===== src/rtl/downstream_token_out.sv =====
// Receive side of the token-credit io link: reassembles 4 beats of 2x8-bit io data into 64-bit words,
// buffers them in a credit-sized FIFO and toggles io_token_o per 2^LG_TOKEN_DECIMATION pops.
// Optional counters via `define DOWNSTREAM_TOKEN_CNT_EN.
module downstream_token_out #(
   parameter int unsigned WIDTH               = 64,
   parameter int unsigned CH_WIDTH            = 8,
   parameter int unsigned NUM_CH              = 2,
   parameter int unsigned LG_FIFO_DEPTH       = 3,
   parameter int unsigned LG_TOKEN_DECIMATION = 2
) (
   input  logic                clk,
   input  logic                rst_n,
   input  logic                io_valid_in,
   input  logic [CH_WIDTH-1:0] io_data_ch0_i,
   input  logic [CH_WIDTH-1:0] io_data_ch1_i,
   output logic                io_token_o,
   output logic                core_valid_o,
   output logic [WIDTH-1:0]    core_data_o,
   input  logic                core_yumi_i,
   output logic                overflow_o
`ifdef DOWNSTREAM_TOKEN_CNT_EN
   ,
   output logic [6:0]          token_cnt_o,
   output logic [6:0]          words_rcvd_o
`endif
);

   localparam int unsigned BEAT_BITS = CH_WIDTH * NUM_CH;
   localparam int unsigned BEATS     = WIDTH / BEAT_BITS;
   localparam int unsigned BEAT_W    = $clog2(BEATS);
   localparam int unsigned DEPTH     = 1 << LG_FIFO_DEPTH;
   localparam int unsigned CNT_W     = LG_FIFO_DEPTH + 1;

   logic [BEAT_W-1:0]              beat_q;
   logic [WIDTH-1:0]               asm_q;
   logic [WIDTH-1:0]               word_c;
   logic [BEAT_BITS-1:0]           beat_data_c;
   logic [WIDTH-1:0]               mem_q [DEPTH];
   logic [LG_FIFO_DEPTH-1:0]       wr_ptr_q;
   logic [LG_FIFO_DEPTH-1:0]       rd_ptr_q;
   logic [CNT_W-1:0]               count_q;
   logic [CNT_W-1:0]               count_d;
   logic [LG_TOKEN_DECIMATION-1:0] cons_q;
   logic                           token_q;
   logic                           overflow_q;
   logic                           push_c;
   logic                           pop_c;
   logic                           full_c;
   logic                           wr_en_c;

   assign beat_data_c = {io_data_ch1_i, io_data_ch0_i};
   assign push_c      = io_valid_in && (beat_q == BEAT_W'(BEATS - 1));
   assign pop_c       = core_yumi_i && (count_q != '0);
   assign full_c      = (count_q == CNT_W'(DEPTH));
   // A push at full is only accepted when the head is leaving in the same cycle.
   assign wr_en_c     = push_c && (!full_c || pop_c);

   // Current beat merged into the partial word; on the last beat this is the complete word.
   always_comb begin
      word_c = asm_q;
      for (int unsigned k = 0; k < BEATS; k++) begin
         if (beat_q == BEAT_W'(k)) word_c[k*BEAT_BITS +: BEAT_BITS] = beat_data_c;
      end
   end

   always_comb begin
      count_d = count_q;
      if (wr_en_c && !pop_c)      count_d = count_q + CNT_W'(1);
      else if (!wr_en_c && pop_c) count_d = count_q - CNT_W'(1);
   end

   always_ff @(posedge clk) begin
      if (!rst_n) begin
         beat_q     <= '0;
         asm_q      <= '0;
         wr_ptr_q   <= '0;
         rd_ptr_q   <= '0;
         count_q    <= '0;
         cons_q     <= '0;
         token_q    <= 1'b0;
         overflow_q <= 1'b0;
         for (int unsigned i = 0; i < DEPTH; i++) mem_q[i] <= '0;
      end else begin
         if (io_valid_in) begin
            beat_q <= beat_q + BEAT_W'(1);
            asm_q  <= word_c;
         end
         if (wr_en_c) begin
            mem_q[wr_ptr_q] <= word_c;
            wr_ptr_q        <= wr_ptr_q + LG_FIFO_DEPTH'(1);
         end
         if (pop_c) begin
            rd_ptr_q <= rd_ptr_q + LG_FIFO_DEPTH'(1);
            cons_q   <= cons_q + LG_TOKEN_DECIMATION'(1);
            if (&cons_q) token_q <= ~token_q;
         end
         count_q <= count_d;
         if (push_c && full_c && !pop_c) overflow_q <= 1'b1;
      end
   end

   assign io_token_o   = token_q;
   assign overflow_o   = overflow_q;
   assign core_valid_o = (count_q != '0);
   assign core_data_o  = mem_q[rd_ptr_q];

`ifdef DOWNSTREAM_TOKEN_CNT_EN
   logic [6:0] token_cnt_q;
   logic [6:0] words_rcvd_q;

   // Credit accounting: token toggles and every completed word, dropped ones included.
   always_ff @(posedge clk) begin
      if (!rst_n) begin
         token_cnt_q  <= '0;
         words_rcvd_q <= '0;
      end else begin
         if (pop_c && (&cons_q)) token_cnt_q  <= token_cnt_q + 7'd1;
         if (push_c)             words_rcvd_q <= words_rcvd_q + 7'd1;
      end
   end

   assign token_cnt_o  = token_cnt_q;
   assign words_rcvd_o = words_rcvd_q;
`endif

endmodule


===== config.mk =====
export PLATFORM = ihp-sg13g2
export DESIGN_NAME = downstream_token_out
export DESIGN_NICKNAME = d
export VERILOG_FILES = /design/src/rtl/downstream_token_out.sv
export SDC_FILE = /design/constraint.sdc
export NUM_CORES = 1
export LEC_CHECK = 0
export ABC_AREA = 1
export BUFFER_PORTS_ARGS = -buffer_cell sg13g2_buf_4
export CAP_MARGIN = 25
export CORE_UTILIZATION = 50
export CTS_BUF_LIST = sg13g2_buf_4 sg13g2_buf_8
export DETAILED_ROUTE_END_ITERATION = 12
export PLACE_DENSITY = 0.76
export SYNTH_ARGS = -nofsm -noshare
export SYNTH_HDL_FRONTEND = slang
export SYNTH_SLANG_ARGS = --single-unit

===== constraint.sdc =====
create_clock -name clk -period 1.85 [get_ports clk]
set_input_delay 0.555 -clock clk [delete_from_list [all_inputs] [get_ports clk]]
set_output_delay 0.555 -clock clk [all_outputs]
set_load 0.02 [all_outputs]

==> results of run 1 <==
## power groups by stage
stage | Clock (W) | Combinational, W | Sequential, W
2_1_floorplan | 0 | 0.00159 | 0.0178
3_3_place_gp | 0 | 0.00279 | 0.0178
3_5_place_dp | 0 | 0.00284 | 0.0178
4_1_cts | 0.00718 | 0.00297 | 0.0176
5_1_grt | 0.00761 | 0.00339 | 0.0176
6_report | 0.00716 | 0.00311 | 0.0176
## layer usage
metal	track usage, %	up-vias	share of wire (%)
Metal5	0	-	0.052
Metal4	0.0998	9	4.2
Metal3	19.1	713	46
Metal2	27.1	11500	50
Metal1	-	13100	-
## final timing paths
path	from	to	slack, ps	cells after the start
max reg2reg	count_q[1]	mem_q[1][42]	220	12
min reg2reg	mem_q[2][60]	mem_q[2][60]	290	2
max	register	core_data_o[26]	-230	9
min	mem_q[2][60]	mem_q[2][60]	290	2
## flip-flops by register name, indices dropped and copies added, names as in the netlist, named ones only
signal      cells
asm_q          64
beat_q          2
cons_q          2
count_q         4
io_token_o      1
mem_q         512
overflow_o      1
rd_ptr_q        3
wr_ptr_q        3
## cell families after synthesis
kind of cell              Yosys count  share of synthesized area [%]
xor gates and xnor gates            2                         0.0543
DFF                               595                           54.5
buffers and inverters             748                           12.2
and+or+nand+nor                   857                           12.1
AOI/OAI and AO/OA                1216                           21.1
other                               1                         0.0136
## cell type report
type	count	area (sq um)	share of cell area, %
clock buffers	98	2310	3.51
clock inverters	2	10.9	0.0165
inverters	485	2660	4.04
multi-input cells	2075	18200	27.6
flip-flops and latches	595	29200	44.3
tie cells	595	4320	6.56
repair buffers	594	9230	14.0
## repair_timing
item / 4_1_cts / 5_1_grt
pin swaps: 100 / 122
endpoints found under the setup margin: 64 / 64
setup buffers: 5 / 12
hold buffers: 0 / 0
resized for setup: 202 / 119
## cell usage after synthesis (all sizes together)
library cell	number	area share [%]
nor3	11	0.20
buf	263	7.2
nand2	664	9.1
o21ai	696	12
tiehi	1	0.014
a22oi	144	2.9
nand3	66	1.1
a21oi	375	6.4
nor2	84	1.2
xnor2	2	0.054
nor2b	25	0.45
dfrbpq	595	55
inv	485	5.0
a21o	1	0.024
nand2b	7	0.14
## critical path, cell delays in order, from the launching register on
cell      delay [ps]
dfrbpq_2         220
inv_4             50
buf_16            80
buf_8             80
buf_16            80
buf_8             70
o21ai_1          140
a22oi_1           90
a22oi_1          160
buf_4            160
## through the flow
stage                     power, W  cells  instance area (sq um)  hold WS, ps  TNS [ps]
after floorplan             0.0194   4013                  57800          257         0
after global placement      0.0206   4329                  61000          277     -4090
after detailed placement    0.0207   4331                  61000          281    -10190
after CTS                   0.0278   4435                  64700          291    -11500
after global routing        0.0286   4444                  65800          309    -18070
final                       0.0279   4444                  65800          295     -8650
==> metrics.txt, run 1 <==
outcome complete, but fails checks; failing checks fanout limit, setup timing; CTS Root Cell buf_8; Die X-Extent 362 microns; drt wl/cell 26.4 microns; maximum clock frequency 481 MHz; Clock Power Share 25.7%; DR vias/cell 5.71; initial antenna violation count 0; sequential share of power 63.2%; Final setup viols 64; Fillers 5287; row count 86; first-pass GRT wire length roughly 180000 microns; clock latency on the worst-skew pair 390 ps; Psw 0.00527 W; HPWL after detailed placement 88900 microns; Cell Int Power 0.0226 W; Max-Cap Viols 0; max-fanout violation count 1; Reg clk slew, reported paths 30 ps; crit path capture type output pin; core area 106000 sq um; Synth cell types 25; VDD IR max 0.0110 V; Top Ports 87; DRC 0; CTS tree built; Worst setup SP type register; Crit Path Max Fanout 5; antenna-violating nets left 0; Seq/Total Area, Yosys 54.5%; pre-CTS setup slack -119 ps; initial drt markers 1390; FF+latch count, synth slightly below 600; leak pwr 2940 nW; gpl congestion about 0.48; CTS Sinks 595; drt pass-1 iters 5; RSZ-0062 raised after global routing yes; share of layout cells above drive strength 1 around an eighth; Final WS setup -230 ps; Post-Route WL between 100000 and 150000 microns; commonest non-fill, non-tap cell in the layout o21ai_1; Crit Path Category reg2out; routed vias 25400; H-tree levels 4; measured slew at the worst slew-check pin 415 ps; YS warnings 1; pwr dens 424 nW/um^2; Initial Util 50.4%; Die Height 362 microns; Max Root-Sink Buffers 3; switching share of power 18.9%; pin count of the biggest net entering global routing 17; Layout Skew 11.0 ps; area delta synth->final 23.2%; Final Util just over 60%; vias in the first global route 25500; Num CTS Buffers 92; Metal3 routed wirelength 53400 microns; final net count 4458; max_slew headroom 83.4%; Arr. time, crit path 1520 ps; commonest cells after routing, fill and taps aside 696 x o21ai_1, 646 x nand2_1, 595 x tiehi, 593 x dfrbpq_1, 481 x inv_1; Fin. Hold Viols 0; post-synthesis area per instance 15.6 sq um; fin crit period 2080 ps; synthesized cell area 53500 sq um; Port Buffer Count 86; die area 131000 sq um; remaining global-route overflow 0; WP data required 1290 ps; combinational fraction of design power roughly 11%; Post-Synthesis Cells 3419; TAP cells 0; antenna cells 0; Final period util 112%; Metal2 Routed Length 58900 microns; Metal4 wire length roughly 4900 microns; GRT Overall Usage between 10% and 20%; HP Class reg2reg; Slew Limit Fails 0
(Power assumes the default switching activity.)
==> run 2: changes to the inputs <==
--- a/config.mk
+++ b/config.mk
@@ -8,10 +8,13 @@
 export ABC_AREA = 1
 export BUFFER_PORTS_ARGS = -buffer_cell sg13g2_buf_4
 export CAP_MARGIN = 25
+export CORE_MARGIN = 35
 export CORE_UTILIZATION = 50
 export CTS_BUF_LIST = sg13g2_buf_4 sg13g2_buf_8
 export DETAILED_ROUTE_END_ITERATION = 12
 export PLACE_DENSITY = 0.76
+export REMOVE_ABC_BUFFERS = 1
+export SETUP_SLACK_MARGIN = 0.1
 export SYNTH_ARGS = -nofsm -noshare
 export SYNTH_HDL_FRONTEND = slang
 export SYNTH_SLANG_ARGS = --single-unit
==> metrics.txt, run 2 (same netlist as run 1, synthesis figures left out) <==
antenna-violating nets left 0; GRT Overall Usage 9.28%; vias in the first global route 25200; DR vias/cell ~5.7; commonest non-fill, non-tap cell in the layout o21ai_1; pre-CTS setup slack -1.69 ps; max-fanout violation count 1; remaining global-route overflow 0; core area 105000 sq um; leak pwr 2860 nW; Final period util 110%; cell repeated most along the worst path a22oi_1; Largest regs mem_q x512, asm_q x64, count_q x4; H-tree levels 4; WP data required 1290 ps; number of flip-flops in the largest register 512; Final Util 63.0%; HPWL after detailed placement about 90000 microns; area delta synth->final 23.8%; crit-path max cell delay 210 ps; CTS tree built; Reg area 29200 sq um; CTS Sinks 595; Final setup viols 64; outcome complete, but fails checks; routed vias 25600; final net count about 4500; Crit Path Max Fanout 8; pin count of the biggest net entering global routing 17; initial drt markers 1575; drt wl/cell 26.1 microns; Worst Hold Depth 2; Fillers 5209; share of layout cells above drive strength 1 13.3%; Num CTS Buffers 92; GR Layer Usage Metal4 less than 1%; Post-Route WL 117000 microns; Slew Limit Fails 0; commonest cells after routing, fill and taps aside 696 x o21ai_1, 655 x nand2_1, 595 x tiehi, 593 x dfrbpq_1, 480 x inv_1; VDD IR max between 0.015 and 0.02 V; Reg clk slew, reported paths 30 ps; max_slew headroom 84.7%; Biggest register mem_q; clock latency on the worst-skew pair 380 ps; area of the multi-input gates approximately 18000 sq um; Worst path slowest cell dfrbpq_2; TAP cells 0; die area 158000 sq um; Post-Place Cells 4339; GRT busiest layer Metal2; worst path cell trace inv_4 -> buf_16 -> buf_1 -> buf_2 -> buf_8 -> o21ai_1 -> a22oi_1 -> a22oi_1 -> buf_4; CTS Root Cell buf_8; reg2reg start beat_q[1]; antenna cells 0; Die X-Extent 397 microns; measured slew at the worst slew-check pin around 380 ps; Crit Path Category reg2out; Max-Cap Viols 0; Hold Path End mem_q[0][40]; row count 85; DRC 0; Port Buffer Count 86; gpl congestion 0.485; Die Height ~400 microns; drt pass-1 iters 5; initial antenna violation count 0; Layout Skew between 10 and 15 ps; pwr dens 428 nW/um^2; worst reg2reg path depth 6; Top Ports 87; Final WS setup -186 ps; Max Root-Sink Buffers 3; fin crit period 2040 ps; HP Class reg2reg; worst hold slack a little under 300 ps; count of non-filler cells in the finished layout 4463; Worst setup SP type register; R2R Path End mem_q[6][35]; Fin. Hold Viols 0; maximum clock frequency roughly 490 MHz; first-pass GRT wire length 176000 microns; failing checks fanout limit, setup timing; Initial Util 50.9%; hold_sp mem_q[0][40]; grt Metal3 use ~15%; GRT Metal2 Usage 22.3%; Arr. time, crit path roughly 1500 ps; R2R Setup Slk 230 ps; RSZ-0062 raised after global routing yes; crit path capture type output pin
## run 2: changes by cell type in the layout (fill, tap and decap cells not counted), moves of 7 or more
cell	delta
buf_1	+14
nand2_1	+9
nand2_2	-9
buf_16	+8
buf_8	-7
## run 2: stage by stage
step | TNS, ps | instance area, sq um | total power [W]
final | -7570 | 66200 | 0.0283
after global routing | -17390 | 66200 | 0.0291
after CTS | -11360 | 64900 | 0.0279
after detailed placement | -3.12 | 61200 | 0.0207
after global placement | 0 | 61200 | 0.0207
after floorplan | -688310 | 53900 | 0.0192
## run 2: where the power goes
part           internal [W]  switching [W]  total (W)
clock network       0.00386        0.00325    0.00711
registers            0.0176      0.0000646     0.0176
logic               0.00154        0.00200    0.00354
## run 2: how the worst max path moves through the flow
stage                            to  slack, ps  cells after the start
floorplan            core_data_o[0]      -6170                      4
global placement       mem_q[7][61]         60                     11
detailed placement     mem_q[1][37]         -2                     13
CTS                 core_data_o[58]       -240                      9
global route        core_data_o[58]       -330                      9
finish              core_data_o[15]       -190                      9
## run 2: critical path: cells and delay by family (launching register included)
kind | cells | cell delay (ps)
AOI/OAI and AO/OA | 3 | 360
buffers and inverters | 6 | 520
DFF | 1 | 210
## run 2: final cells by class
cell class,count,area share [%]
Clock buffer,97,3.46
Clock inverter,2,0.0247
Inverter,485,4.02
Multi-Input combinational cell,2075,27.4
Sequential cell,595,44.1
Tie cell,595,6.53
Timing Repair Buffer,614,14.5
## run 2: metal layers
layer   part of all wire, %  wire length [microns]
Metal2                   50                  58500
Metal3                   45                  52200
Metal4                  5.0                   5870
Metal5                 0.14                    166
## run 2: timing repair
| action | in CTS | in global routing |
|---|---|---|
| gates cloned | 0 | 0 |
| resized for setup | 171 | 141 |
| hold buffers | 0 | 0 |
| endpoints found under the setup margin | 64 | 64 |
| setup buffers | 12 | 13 |
| pin swaps | 91 | 91 |
==> run 3: changes to the inputs <==
--- a/config.mk
+++ b/config.mk
@@ -5,7 +5,6 @@
 export SDC_FILE = /design/constraint.sdc
 export NUM_CORES = 1
 export LEC_CHECK = 0
-export ABC_AREA = 1
 export BUFFER_PORTS_ARGS = -buffer_cell sg13g2_buf_4
 export CAP_MARGIN = 25
 export CORE_MARGIN = 35
==> metrics.txt, run 3 <==
Setup TNS Final -2480 ps; critical path depth in cells 6; Max Root-Sink Buffers 3; Worst path slowest cell mux4_1; Port Buffer Count between 80 and 90; R2R Setup Slk roughly 240 ps; Crit Path Max Fanout 8; GRT busiest layer Metal2; Crit Path Category reg2out; Seq/Total Area, Yosys 53.8%; hold_sp mem_q[0][59]; FF+latch count, synth 595; antenna-violating nets left 0; antenna cells 0; DRC 0; drt wl/cell 27.7 microns; critical path buffer and inverter count 4; Synth cell types 32; max_slew headroom 81.6%; die area around 160000 sq um; HP Class reg2reg; Arr. time, crit path 1370 ps; top cells by area, synth dfrbpq_1 54%, mux4_1 9.0%, nand2_1 7.4%; reg2reg start beat_q[0]; Max-Cap Viols 0; post-route design area 64100 sq um; max-fanout violation count 1; Num CTS Buffers between 90 and 100; CTS Sinks approximately 600; worst reg2reg path depth 8; crit-path max cell delay 230 ps; routed vias 22000; Die X-Extent 399 microns; measured slew at the worst slew-check pin ~460 ps; initial antenna violation count 0; Final WS setup -73.4 ps; GRT Metal2 Usage around 20%; Initial Util between 50% and 60%; Final setup viols 52; TAP cells 0; GRT Overall Usage 8.36%; Yosys top cell area share 53.8%; count leader, synth dfrbpq_1; remaining global-route overflow 0; VDD IR max 0.0119 V; H-tree levels 4; worst path cell trace buf_8 -> buf_16 -> buf_8 -> mux4_1 -> mux2_1 -> buf_4; post-synthesis area per instance 18.9 sq um; crit-path leading delay family buffers and inverters; Post-Route WL 104000 microns; initial drt markers ~1100; number of flip-flops in the largest register 512; outcome complete, but fails checks; Biggest register mem_q; crit path capture type output pin; GR Layer Usage Metal4 0.0780%; area delta synth->final 18.4%; DR vias/cell around 5.9; commonest non-fill, non-tap cell in the layout tiehi; RSZ-0062 raised after global routing yes; Cell Area, Placed around 61000 sq um; Slew Limit Fails 0; worst hold slack 286 ps; Reg clk slew, reported paths 30 ps; crit path capture core_data_o[47]; Layout Skew 15.1 ps; CTS tree built; Post-Synthesis Cells roughly 2900; leading area contributor after synthesis dfrbpq_1; failing checks fanout limit, setup timing; leak pwr 3070 nW; Post-Place Cells between 3000 and 4000; core area around 110000 sq um; commonest cells after routing, fill and taps aside 595 x tiehi, 593 x dfrbpq_1, 555 x nand2_1, 389 x o21ai_1, 266 x nand3_1; WP data required between 1000 and 1500 ps; share of layout cells above drive strength 1 11.4%; synthesized cell area 54100 sq um; gpl congestion ~0.47; fin crit period 1920 ps; Final period util 104%; vias in the first global route 22600; row count 86; count of non-filler cells in the finished layout 3743; final net count 3758; pwr dens 398 nW/um^2; Largest regs mem_q x512, asm_q x64, count_q x4; drt pass-1 iters 4; CTS Root Cell buf_8; pin count of the biggest net entering global routing 17; HPWL after detailed placement 79100 microns; Top FF cell, synth dfrbpq_1; maximum clock frequency 520 MHz; Fin. Hold Viols 0; Top Ports 87; YS warnings 1; clock latency on the worst-skew pair 390 ps; R2R Path End mem_q[3][26]; first-pass GRT wire length 160000 microns; grt Metal3 use between 10% and 20%; Hold Buf Count CTS 0; Worst setup SP type register; Die Height 399 microns; cell repeated most along the worst path buf_8; Commonest cells post-synth 595 x dfrbpq_1, 555 x nand2_1, 389 x o21ai_1
[run 3: cell types whose count changed in the layout (fill, tap and decap cells not counted), moves of 100 or more]
cell     change
inv_1      -472
o21ai_1    -307
nand3_1    +200
a21oi_1    -195
a22oi_1    -142
mux4_1     +128
a21o_1     +112
nand2_1    -100
[run 3: cells by family after synthesis]
group / synth area share [%]
simple gates: 15.9
mux: 11.7
xor+xnor: 0.295
buf+inv: 7.07
flops: 53.8
other cells: 0.0134
compound gates: 11.2
[run 3: metrics by stage]
| stage | worst slack [ps] | utilization (%) | total power, W |
|---|---|---|---|
| after global placement | -73.7 | 57.1 | 0.0186 |
| final | -73.4 | 60.0 | 0.0255 |
| after detailed placement | -136 | 57.1 | 0.0186 |
| after CTS | -142 | 59.9 | 0.0255 |
| after floorplan | -3320 | - | 0.0182 |
| after global routing | -213 | 60.0 | 0.0261 |
[run 3: how the worst min path moves through the flow]
stage                   end  slack (ps)  depth (start not counted)
2_1_floorplan  mem_q[0][51]         260                          2
6_report       mem_q[0][59]         290                          2
5_1_grt        mem_q[0][31]         300                          2
3_5_place_dp   mem_q[0][62]         280                          2
4_1_cts        mem_q[0][62]         290                          2
3_3_place_gp   mem_q[0][53]         270                          2
[run 3: power by group]
part           switching, W  internal [W]  total (W)
Combinational      0.000691      0.000277   0.000969
Sequential        0.0000203        0.0175     0.0175
Clock               0.00320       0.00386    0.00706
Total               0.00391        0.0216     0.0255
[run 3: cell type report]
cell class | instances | area, sq um
fill | 5338 | 42800
clock buffer | 97 | 2290
multi-input combinational | 1917 | 21200
sequential | 595 | 29200
inverter | 7 | 38.1
tie | 595 | 4320
clock inverter | 2 | 16.3
timing repair buffer | 530 | 7120
[run 3: tightest hold or removal path: cells and delay by family, from the launching register on]
kind	cells	cell delay (ps)
flops	1	180
simple gates	2	80
[run 3: what timing repair did]
item,4_1_cts,5_1_grt
resized for setup,76,10
pin swaps,1,0
setup endpoints to repair,65,71
setup buffers,8,1
[run 3: layer usage]
| layer | wire length (microns) | vias to the layer above |
|---|---|---|
| Metal5 | 0 | - |
| Metal3 | 45600 | 411 |
| Metal2 | 55700 | 9950 |
| Metal4 | 2370 | 0 |
| Metal1 | - | 11600 |
